**config.mk**
```make
export PLATFORM = ihp-sg13g2
export DESIGN_NAME = ppu_vram_port_flat
export DESIGN_NICKNAME = d
export VERILOG_FILES = /design/src/rtl/ppu_vram_port_if.sv /design/src/rtl/ppu_vram_port.sv /design/src/flat_wrapper.sv
export SDC_FILE = /design/constraint.sdc
export NUM_CORES = 1
export LEC_CHECK = 0
export BUFFER_PORTS_ARGS = -buffer_cell sg13g2_buf_4
export CAP_MARGIN = 20
export CORE_MARGIN = 30
export CORE_UTILIZATION = 50
export DETAILED_ROUTE_END_ITERATION = 16
export MAX_ROUTING_LAYER = Metal4
export PLACE_DENSITY_LB_ADDON = 0.15
export SYNTH_ARGS = -nofsm -noshare
export SYNTH_HDL_FRONTEND = slang
export SYNTH_SLANG_ARGS = --single-unit
export TNS_END_PERCENT = 5
```
**constraint.sdc**
```tcl
create_clock -name clk -period 1.4 [get_ports clk]
set_input_delay 0.28 -clock clk [delete_from_list [all_inputs] [get_ports clk]]
set_output_delay 0.28 -clock clk [all_outputs]
set_load 0.05 [all_outputs]
```
**src/rtl/ppu_vram_port_if.sv**
```systemverilog
// CPU register bus plus PPU memory wrapper bus for ppu_vram_port.
// master = CPU side and memory model, slave = the port itself.
interface ppu_vram_port_if;
   logic        cpu_sel;
   logic [2:0]  cpu_reg;
   logic        cpu_rw;
   logic [7:0]  cpu_din;
   logic [7:0]  cpu_dout;
   logic        cpu_ready;
   logic        inc32;
   logic        toggle_clr;
   logic [13:0] vram_addr;
   logic [7:0]  vram_data;
   logic        vram_rw;
   logic [7:0]  vram_q;

   modport master (
      output cpu_sel, cpu_reg, cpu_rw, cpu_din,
      output inc32, toggle_clr, vram_q,
      input  cpu_dout, cpu_ready,
      input  vram_addr, vram_data, vram_rw
   );

   modport slave (
      input  cpu_sel, cpu_reg, cpu_rw, cpu_din,
      input  inc32, toggle_clr, vram_q,
      output cpu_dout, cpu_ready,
      output vram_addr, vram_data, vram_rw
   );
endinterface

```
**src/rtl/ppu_vram_port.sv**
```systemverilog
// PPUADDR/PPUDATA access port between the CPU bus and PPU VRAM.
// Define PPU_PALETTE_BYPASS_EN for immediate palette reads with shadow refill.
module ppu_vram_port (
   input logic            clk,
   input logic            rst,
   ppu_vram_port_if.slave bus
);
   typedef enum logic [2:0] {
      IDLE, WR, RD_ADDR, RD_CAP, RD_SHADOW, DONE
   } state_t;

   state_t      state;
   state_t      state_nxt;
   logic [13:0] v;
   logic [13:0] t;
   logic        w;
   logic [7:0]  rbuf;
   logic [7:0]  dout_q;
   logic [7:0]  wdata_q;
   logic        data_op;
   logic        shadow_op;

   logic        accept;
   logic        is_addr;
   logic        is_data;
   logic        palette;
   logic [13:0] inc;

   assign accept  = (state == IDLE) && bus.cpu_sel;
   assign is_addr = (bus.cpu_reg == 3'd6) && !bus.cpu_rw;
   assign is_data = (bus.cpu_reg == 3'd7);
   assign inc     = bus.inc32 ? 14'd32 : 14'd1;

`ifdef PPU_PALETTE_BYPASS_EN
   assign palette = (v[13:8] == 6'h3F);
`else
   assign palette = 1'b0;
`endif

   always_ff @(posedge clk) begin
      if (rst) state <= IDLE;
      else     state <= state_nxt;
   end

   always_comb begin
      state_nxt = state;
      unique case (state)
         IDLE: begin
            if (bus.cpu_sel) begin
               if (is_data) state_nxt = bus.cpu_rw ? RD_ADDR : WR;
               else         state_nxt = DONE;
            end
         end
         WR:        state_nxt = DONE;
         RD_ADDR:   state_nxt = RD_CAP;
         RD_CAP:    state_nxt = palette ? RD_SHADOW : DONE;
         RD_SHADOW: state_nxt = DONE;
         DONE:      state_nxt = IDLE;
         default:   state_nxt = IDLE;
      endcase
   end

   always_comb begin
      bus.vram_addr = v;
      bus.vram_rw   = 1'b0;
      bus.cpu_ready = 1'b0;
      unique case (1'b1)
         state == WR:        bus.vram_rw   = 1'b1;
         state == RD_SHADOW: bus.vram_addr = v & 14'h2FFF;
         state == DONE:      bus.cpu_ready = 1'b1;
         default: ;
      endcase
   end

   assign bus.vram_data = wdata_q;
   assign bus.cpu_dout  = dout_q;

   always_ff @(posedge clk) begin
      if (rst) begin
         v         <= 14'd0;
         t         <= 14'd0;
         w         <= 1'b0;
         rbuf      <= 8'd0;
         dout_q    <= 8'd0;
         wdata_q   <= 8'd0;
         data_op   <= 1'b0;
         shadow_op <= 1'b0;
      end else begin
         if (accept) begin
            data_op   <= is_data;
            shadow_op <= 1'b0;
            if (is_data && !bus.cpu_rw)
               wdata_q <= bus.cpu_din;
            if (is_addr) begin
               if (!w) begin
                  t[13:8] <= bus.cpu_din[5:0];
               end else begin
                  t[7:0] <= bus.cpu_din;
                  v      <= {t[13:8], bus.cpu_din};
               end
            end
         end
         // a coincident status read clears w after the write used it
         if (bus.toggle_clr)
            w <= 1'b0;
         else if (accept && is_addr)
            w <= ~w;
         if (state == RD_CAP) begin
            if (palette) begin
               dout_q <= bus.vram_q;
            end else begin
               dout_q <= rbuf;
               rbuf   <= bus.vram_q;
            end
         end
         if (state == RD_SHADOW)
            shadow_op <= 1'b1;
         if (state == DONE) begin
            if (data_op)   v    <= v + inc;
            if (shadow_op) rbuf <= bus.vram_q;
         end
      end
   end
endmodule
```
**src/flat_wrapper.sv**
```systemverilog
// flat-port wrapper written by rule: the top's interface ports become plain ports
module ppu_vram_port_flat 
  (clk, rst, bus_cpu_sel, bus_cpu_reg, bus_cpu_rw, bus_cpu_din, bus_inc32, bus_toggle_clr, bus_vram_q, bus_cpu_dout, bus_cpu_ready, bus_vram_addr, bus_vram_data, bus_vram_rw);
  ppu_vram_port_if bus_i ();
  input logic clk;
  input logic rst;
  input wire logic [$bits(bus_i.cpu_sel)-1:0] bus_cpu_sel;
  input wire logic [$bits(bus_i.cpu_reg)-1:0] bus_cpu_reg;
  input wire logic [$bits(bus_i.cpu_rw)-1:0] bus_cpu_rw;
  input wire logic [$bits(bus_i.cpu_din)-1:0] bus_cpu_din;
  input wire logic [$bits(bus_i.inc32)-1:0] bus_inc32;
  input wire logic [$bits(bus_i.toggle_clr)-1:0] bus_toggle_clr;
  input wire logic [$bits(bus_i.vram_q)-1:0] bus_vram_q;
  output wire logic [$bits(bus_i.cpu_dout)-1:0] bus_cpu_dout;
  output wire logic [$bits(bus_i.cpu_ready)-1:0] bus_cpu_ready;
  output wire logic [$bits(bus_i.vram_addr)-1:0] bus_vram_addr;
  output wire logic [$bits(bus_i.vram_data)-1:0] bus_vram_data;
  output wire logic [$bits(bus_i.vram_rw)-1:0] bus_vram_rw;
  assign bus_i.cpu_sel = bus_cpu_sel;
  assign bus_i.cpu_reg = bus_cpu_reg;
  assign bus_i.cpu_rw = bus_cpu_rw;
  assign bus_i.cpu_din = bus_cpu_din;
  assign bus_i.inc32 = bus_inc32;
  assign bus_i.toggle_clr = bus_toggle_clr;
  assign bus_i.vram_q = bus_vram_q;
  assign bus_cpu_dout = bus_i.cpu_dout;
  assign bus_cpu_ready = bus_i.cpu_ready;
  assign bus_vram_addr = bus_i.vram_addr;
  assign bus_vram_data = bus_i.vram_data;
  assign bus_vram_rw = bus_i.vram_rw;
  ppu_vram_port u_core (.clk(clk), .rst(rst), .bus(bus_i));
endmodule
```
---- After elaboration in Yosys (flattened, before gate mapping) ----
Cells that the tools add are included.
Widths: inputs -> output; s select.
word-level totals
  flip-flop bits (word level) ............. 50
  input port bits ......................... 25
  word-level logic and storage cells ...... 48
operators by class
  $add $sub $neg .......................... 1
  equal/unequal tests ..................... 8
  multiplexer cells ....................... 18
  bitwise gates (word level) .............. 1
  reduce and logical (&&, ||, !) cells .... 11
operator list
  cell                number
  $mux 14             5
  $mux 8              3
  $add 14x6->14       1
  $mux 13             1
  $eq 3x3->1 const B  4
  $pmux 3 s3          1
  $eq 3x2->1 const B  2
  $mux 3              2
  $mux 6              1
  $logic_and 1x1->1   4
  $mux 1              4
  $eq 3x1->1 const B  1
  $logic_not 3->1     1
  $reduce_and 3->1    1
  $reduce_or 3->1     1
  $mux 2              1
  $ne 2x2->1 const B  1
  $reduce_and 2->1    1
  $reduce_bool 2->1   1
  $reduce_or 2->1     1
  $logic_not 1->1     1
  $not 1->1           1

---- Depth between registers and ports, before layout ----
Gate-level depths: netlist of the first run.
  depth after elaboration ................. 6
  gate-level depth with buffers ........... 7

---- Least setup slack after synthesis of the first run ----
Ideal clock, no wire load.
  kind .................................... reg2reg
  start ................................... register u_core.state[0]
  end ..................................... register u_core.rbuf[0]
  arrival ................................. 1,157 ps
  setup slack ............................. 126 ps
  cell stages (with the launch flop) ...... 7
  buffers on the path ..................... 1
  path through ............................ dfrbpq_1 -> nand3b_1 -> inv_1 -> a21o_1 -> buf_1 -> mux2_1 -> and2_1
between the ends
  longest elaborated chain between the ends .. 4
RTL lines
  what                      RTL line              RTL
  start: declaration        ppu_vram_port.sv:12   state_t state;
  start signal: assignment  ppu_vram_port.sv:42   else state <= state_nxt;
  $eq 3x2->1                ppu_vram_port.sv:108  if (state == RD_CAP) begin
  $mux 8                    ppu_vram_port.sv:108
  $mux 8                    ppu_vram_port.sv:120  if (shadow_op) rbuf <= bus.vram_q;
  $mux 8 (*)                ppu_vram_port.sv:118  if (state == DONE) begin
  end signal: assignment    ppu_vram_port.sv:113  rbuf <= bus.vram_q;
  end signal: assignment    ppu_vram_port.sv:120
  end: declaration          ppu_vram_port.sv:17   logic [7:0] rbuf;
Mark *: on every way between the ends. The rest lies on a longest branch, timed or not.
A chain may end at the register's enable or synchronous reset.

---- Worst setup path in the final report of the first run ----
  start ................................... register u_core.state[0]
  end ..................................... register u_core.v[4]
between the ends
  longest elaborated chain between the ends .. 5
RTL lines
  what                    RTL line              RTL
  $logic_not 3->1         ppu_vram_port.sv:29   assign accept = (state == IDLE) && bus.cpu_sel;
  $logic_and 1x1->1       ppu_vram_port.sv:29
  $mux 14                 ppu_vram_port.sv:89   if (accept) begin
  $mux 14                 ppu_vram_port.sv:119  if (data_op) v <= v + inc;
  $mux 14 (*)             ppu_vram_port.sv:118
  end signal: assignment  ppu_vram_port.sv:99   v <= {t[13:8], bus.cpu_din};
  end signal: assignment  ppu_vram_port.sv:119
  end: declaration        ppu_vram_port.sv:14   logic [13:0] v;
Marks and branches as above.

==> flow_metrics.tcl, run 1 <==
set metrics [dict create \
    dp_slack_ns 0.0682 \
    startpoint "u_core.state[0]" \
    tritoncts "done" \
    min_period_ns 1.26 \
    placed_area_um2 6120 \
    cts_setup_buffers 0 \
    ys_seq_area_share_pct 49.3 \
    grt_max_degree 9 \
    num_rows 26 \
    ys_seq_elements 50 \
    initial_utilization_pct 50.9 \
    grt_pass1_wl_um 16400 \
    area_delta_synth_final_pct 26.6 \
    grt_overflow_total 0 \
    period_share_pct 89.7 \
    antenna_found_initial 0 \
    design.die.area_um2 25500 \
    grt_pass1_vias 2458 \
    switching_share_pct 15.9 \
    cp_max_fo 8 \
    synthFlopType "dfrbpq_1" \
    criticalPathCategory "reg2reg" \
    drv_fanout 0 \
    cp-start-kind "flop" \
    num-nets-final 458 \
    post-route-cell-area_um2 6290 \
    drt_first_iter_violations 162 \
    drive_gt1_share_pct 16.5 \
    routed_via_density 5.54 \
    die_w_um 160 \
    path_clk_slew_ns 0.05 \
    r2r_start "u_core.state[0]" \
    power_frac_comb_pct 6.2 \
    ys_types 30 \
    slowest_stage "dfrbpq_1" \
    cts-buffers-inserted 9 \
    cts_root_buf "buf_4" \
    maxSlewHeadroom_pct 87.3 \
    finalSetupViolCount 0 \
    ir_worst_vdd_mv 3.05 \
    worst_pin_slew_ns 0.318 \
    critical_path_buf_inv_count 2 \
    cts.path.max_buffers 2 \
    drc_errors 0 \
    min_from "bus_toggle_clr" \
    htree_levels 3 \
    synth_top_cell_area_share_pct 49.3 \
    cts_sinks 50 \
    port_buffers 56 \
    p_int_mw 2.26 \
    route.antenna.remaining_nets 0 \
    rsz0062_at_grt "false" \
    synth_area_per_cell_um2 15.7 \
    p_leak_nw 241 \
    p_per_area_nw_per_um2 428 \
    routed_wl_um 10600 \
    crit_path_end_kind "flop" \
    diodes 0 \
    dpl.hpwl_um 8630 \
    worst_hold_slack_ns 0.177 \
    path_delay_family "simple AND/OR/NAND/NOR gates" \
    netlist_area_um2 4970 \
    setup_tns_ns 0 \
    cpPeakStageDelay_ns 0.27 \
    synth-warning-count 1 \
    clk_latency_ns 0.24 \
    fmax_mhz 796 \
    seq_power_share_pct 72.6 \
    drtPass1Iterations 4 \
    setup_ws_ns 0.144 \
    skew_ns 0.00581 \
    cts_hold_buf 0 \
    ctsResizeCount 0 \
    pin_count 57 \
    grt_use_total_pct 7.82 \
    cp.arrival_ns 1.36 \
    power_switching_uw 429 \
    status "complete, no violations" \
    timing.final.max_slew_violations 0 \
    synth_area_leaders "dfrbpq_1, nand2_1, a21oi_1, mux2_1, buf_1" \
    path_cells "nand3b_1 > or2_1 > buf_1 > buf_1 > a21oi_1 > a21oi_1 > o21ai_1" \
    place_congestion 0.641 \
    maxCapViolations 0 \
    synth_cells 316 \
    critPathRequiredTime_ns 1.51 \
    hold_viol 0 \
    core_um2 9770 \
    n_tap_cell 0 \
    netlist.top_cell.by_area "dfrbpq_1" \
    wl_per_cell_um 24.2 \
    die_y_um 160 \
    vias 2422 \
    clkPwrFrac_pct 21.2 \
    hold_class "in2reg" \
]
==> placed cells by master, fill, tap and decap left out, drive strengths merged, types with 3 or more instances in the layout <==
cell type,instances
nand3,21
a21oi,34
nor2b,3
inv,22
buf,97
tiehi,50
nand2b,6
and2,12
mux2,16
nand3b,6
nor3,12
a221oi,3
nand2,50
and3,8
dfrbpq,50
nor2,11
o21ai,10
a21o,4
a22oi,3
nand4,9
==> per-stage QoR <==
step	utilization [%]	power (mW)	std cells
after floorplan	-	2.07	365
after global placement	62.7	2.14	422
after detailed placement	62.7	2.15	422
after CTS	64.3	2.71	437
after global routing	64.4	2.78	437
final	64.4	2.69	437
==> sequential cells by signal, indices dropped and copies added, names as in the netlist <==
name                  count
u_core.v                 14
u_core.bus.cpu_dout       8
u_core.bus.vram_data      8
u_core.rbuf               8
u_core.t                  6
u_core.state              3
u_core.data_op            1
u_core.shadow_op          1
u_core.w                  1
==> path summary, 6_finish.rpt <==
path | slack (ns) | to | cells after the start
setup / recovery | 0.14 | u_core.v[4] | 7
setup reg to reg | 0.14 | u_core.v[4] | 7
hold / removal | 0.18 | u_core.w | 2
hold reg to reg | 0.30 | u_core.bus.cpu_dout[4] | 2
==> cell type report <==
cell class	count	area, um^2
fillers	539	3480
flip-flops and latches	50	2450
tie cells	50	363
inverters	16	87.1
clock inverters	6	32.7
repair buffers	88	1050
multi-input cells	218	2170
clock buffers	9	131
==> logic make-up (layout without fill, tap and decap cells) <==
| family | Yosys count | after routing | synth area share (%) |
|---|---|---|---|
| other | 1 | 50 | 0.146 |
| xor gates and xnor gates | 2 | 2 | 0.585 |
| AOI/OAI and AO/OA | 54 | 54 | 10.6 |
| DFF | 50 | 50 | 49.3 |
| muxes | 16 | 16 | 5.85 |
| buffers and inverters | 47 | 119 | 6.83 |
| and+or+nand+nor | 146 | 146 | 26.7 |
==> per-layer routing <==
| metal | global-route usage (%) | wire length [um] | vias to the layer above | share of wire [%] |
|---|---|---|---|---|
| Metal5 | - | 0 | - | 0 |
| Metal4 | 0.366 | 486 | 0 | 4.6 |
| Metal3 | 8.69 | 4620 | 72 | 44 |
| Metal2 | 14.2 | 5460 | 1046 | 52 |
| Metal1 | - | - | 1304 | - |
==> power groups by stage <==
stage	Clock (mW)	Combinational (mW)	Sequential, mW
finish	0.572	0.166	1.96
global route	0.643	0.182	1.95
CTS	0.591	0.164	1.95
detailed placement	0	0.164	1.98
global placement	0	0.161	1.98
floorplan	0	0.0820	1.98
==> Yosys cell counts (2+ instances only) <==
cell type  count
o21ai_1       10
nor2_1        10
xnor2_1        2
nand3_1       21
nor3_2         2
buf_1         27
dfrbpq_1      50
nand2b_1       6
and2_1        12
nand2_1       50
nor4_1         2
or2_1          2
nor2b_1        3
mux2_1        16
inv_1         16
buf_2          2
a21o_1         4
nand3b_1       6
a221oi_1       3
a22oi_1        3
and4_1         2
nand4_1        9
nor3_1        10
or4_1          2
a21oi_1       34
and3_1         8
(Power assumes the default switching activity.)
==> run 2: changes to the inputs <==
- REMOVE_ABC_BUFFERS: default -> 1
==> run 2 against run 1 <==
Against the previous run: total power down 0.25%; fmax grew 1.0%; critical path depth is 1 lower; first-iteration DRC count increased by 0.62%; sequential share of layout area unchanged; non-clock buffer count is 1 lower.
==> flow_metrics.tcl, run 2 (synthesis results as in run 1) <==
set metrics [dict create \
    cts-buffers-inserted 9 \
    ctsResizeCount 0 \
    num_rows 26 \
    min_period_ns 1.24 \
    cts.path.max_buffers 2 \
    ir_worst_vdd_mv 3.84 \
    clk_latency_ns 0.24 \
    multiInputGateArea_um2 2170 \
    drive_gt1_share_pct 16.3 \
    grt_pass1_wl_um 15700 \
    crit_path_end_kind "flop" \
    n_fill_cell 526 \
    cts_root_buf "buf_4" \
    routed_wl_um 10000 \
    grt_max_degree 9 \
    tritoncts "done" \
    critical_path_buf_inv_count 1 \
    cts_hold_buf 0 \
    final_cells 436 \
    design.die.area_um2 25500 \
    finalSetupViolCount 0 \
    drt_first_iter_violations 163 \
    cp.arrival_ns 1.33 \
    cp_max_fo 8 \
    pin_count 57 \
    path_delay_family "simple AND/OR/NAND/NOR gates" \
    route.antenna.remaining_nets 0 \
    setup_ws_ns 0.157 \
    maxCapViolations 0 \
    slowest_stage "dfrbpq_1" \
    fmax_mhz 804 \
    grt_pass1_vias 2323 \
    path_clk_slew_ns 0.05 \
    die_y_um 160 \
    cp-start-kind "flop" \
    p_per_area_nw_per_um2 427 \
    path_cells "nand3b_1 > or2_1 > buf_1 > nor2_1 > nor2b_1 > a221oi_1" \
    drv_fanout 0 \
    p_leak_nw 245 \
    maxSlewHeadroom_pct 88.1 \
    wl_metal2_um 5610 \
    grt_overflow_total 0 \
    post-route-cell-area_um2 6290 \
    cts_sinks 50 \
    routed-wl-metal3_um 4280 \
    critPathRequiredTime_ns 1.49 \
    core_um2 9770 \
    place_congestion 0.630 \
    hold_viol 0 \
    port_buffers 56 \
    worst_hold_slack_ns 0.171 \
    placed_area_um2 6120 \
    wl_metal4_um 111 \
    num-nets-final 457 \
    die_w_um 160 \
    routed_via_density 5.38 \
    largest_register "u_core.v" \
    cpPeakStageDelay_ns 0.27 \
    worst_pin_slew_ns 0.299 \
    initial_utilization_pct 50.9 \
    drc_errors 0 \
    diodes 0 \
    drtPass1Iterations 4 \
    n_tap_cell 0 \
    final_cell_mix "buf_4, nand2_1, dfrbpq_1, tiehi, a21oi_1" \
    vias 2344 \
    cts_setup_buffers 0 \
    place_inst 421 \
    regArea_um2 2450 \
    hold_class "in2reg" \
    skew_ns 0.00838 \
    rsz0062_at_grt "false" \
    period_share_pct 88.8 \
    grt_use_total_pct 7.42 \
    dp_slack_ns 0.0772 \
    antenna_found_initial 0 \
    criticalPathCategory "reg2reg" \
    largest_register_ffs 14 \
    dpl.hpwl_um 8230 \
    area_delta_synth_final_pct 26.6 \
    wl_per_cell_um 22.9 \
    final_common_cell "buf_4" \
    status "complete, no violations" \
    timing.final.max_slew_violations 0 \
    htree_levels 3 \
]
## run 2: final timing paths
kind	from	endpoint	slack, ns	cells after the start
worst min-delay path	bus_toggle_clr	u_core.w	0.17	2
worst min register to register	u_core.rbuf[4]	u_core.bus.cpu_dout[4]	0.30	2
worst max register to register	u_core.state[0]	u_core.v[2]	0.16	6
worst max-delay path	u_core.state[0]	u_core.v[2]	0.16	6
## run 2: report_power, final
group          switching (mW)  internal (mW)
clock network           0.317          0.250
registers              0.0109           1.94
logic                  0.0943         0.0695
## run 2: metrics by stage
step / util [%] / total power [mW] / setup TNS (ns)
2_1_floorplan: - / 2.05 / -0.0740
3_3_place_gp: 62.7 / 2.14 / 0
3_5_place_dp: 62.7 / 2.15 / 0
4_1_cts: 64.4 / 2.71 / 0
5_1_grt: 64.4 / 2.77 / 0
6_report: 64.4 / 2.69 / 0
## run 2: layout make-up
type,instances,area share [%]
clock buffer,9,2.08
tie,50,5.77
sequential,50,39.0
clock inverter,6,0.519
timing repair buffer,87,16.8
multi-input combinational,218,34.5
inverter,16,1.39
## run 2: metal layers
layer   up-vias  part of all wire [%]  track usage, %
Metal5        -                     0               -
Metal4        0                   1.1               0
Metal1     1302                     -               -
Metal3       25                    43            7.93
Metal2     1017                    56            14.2
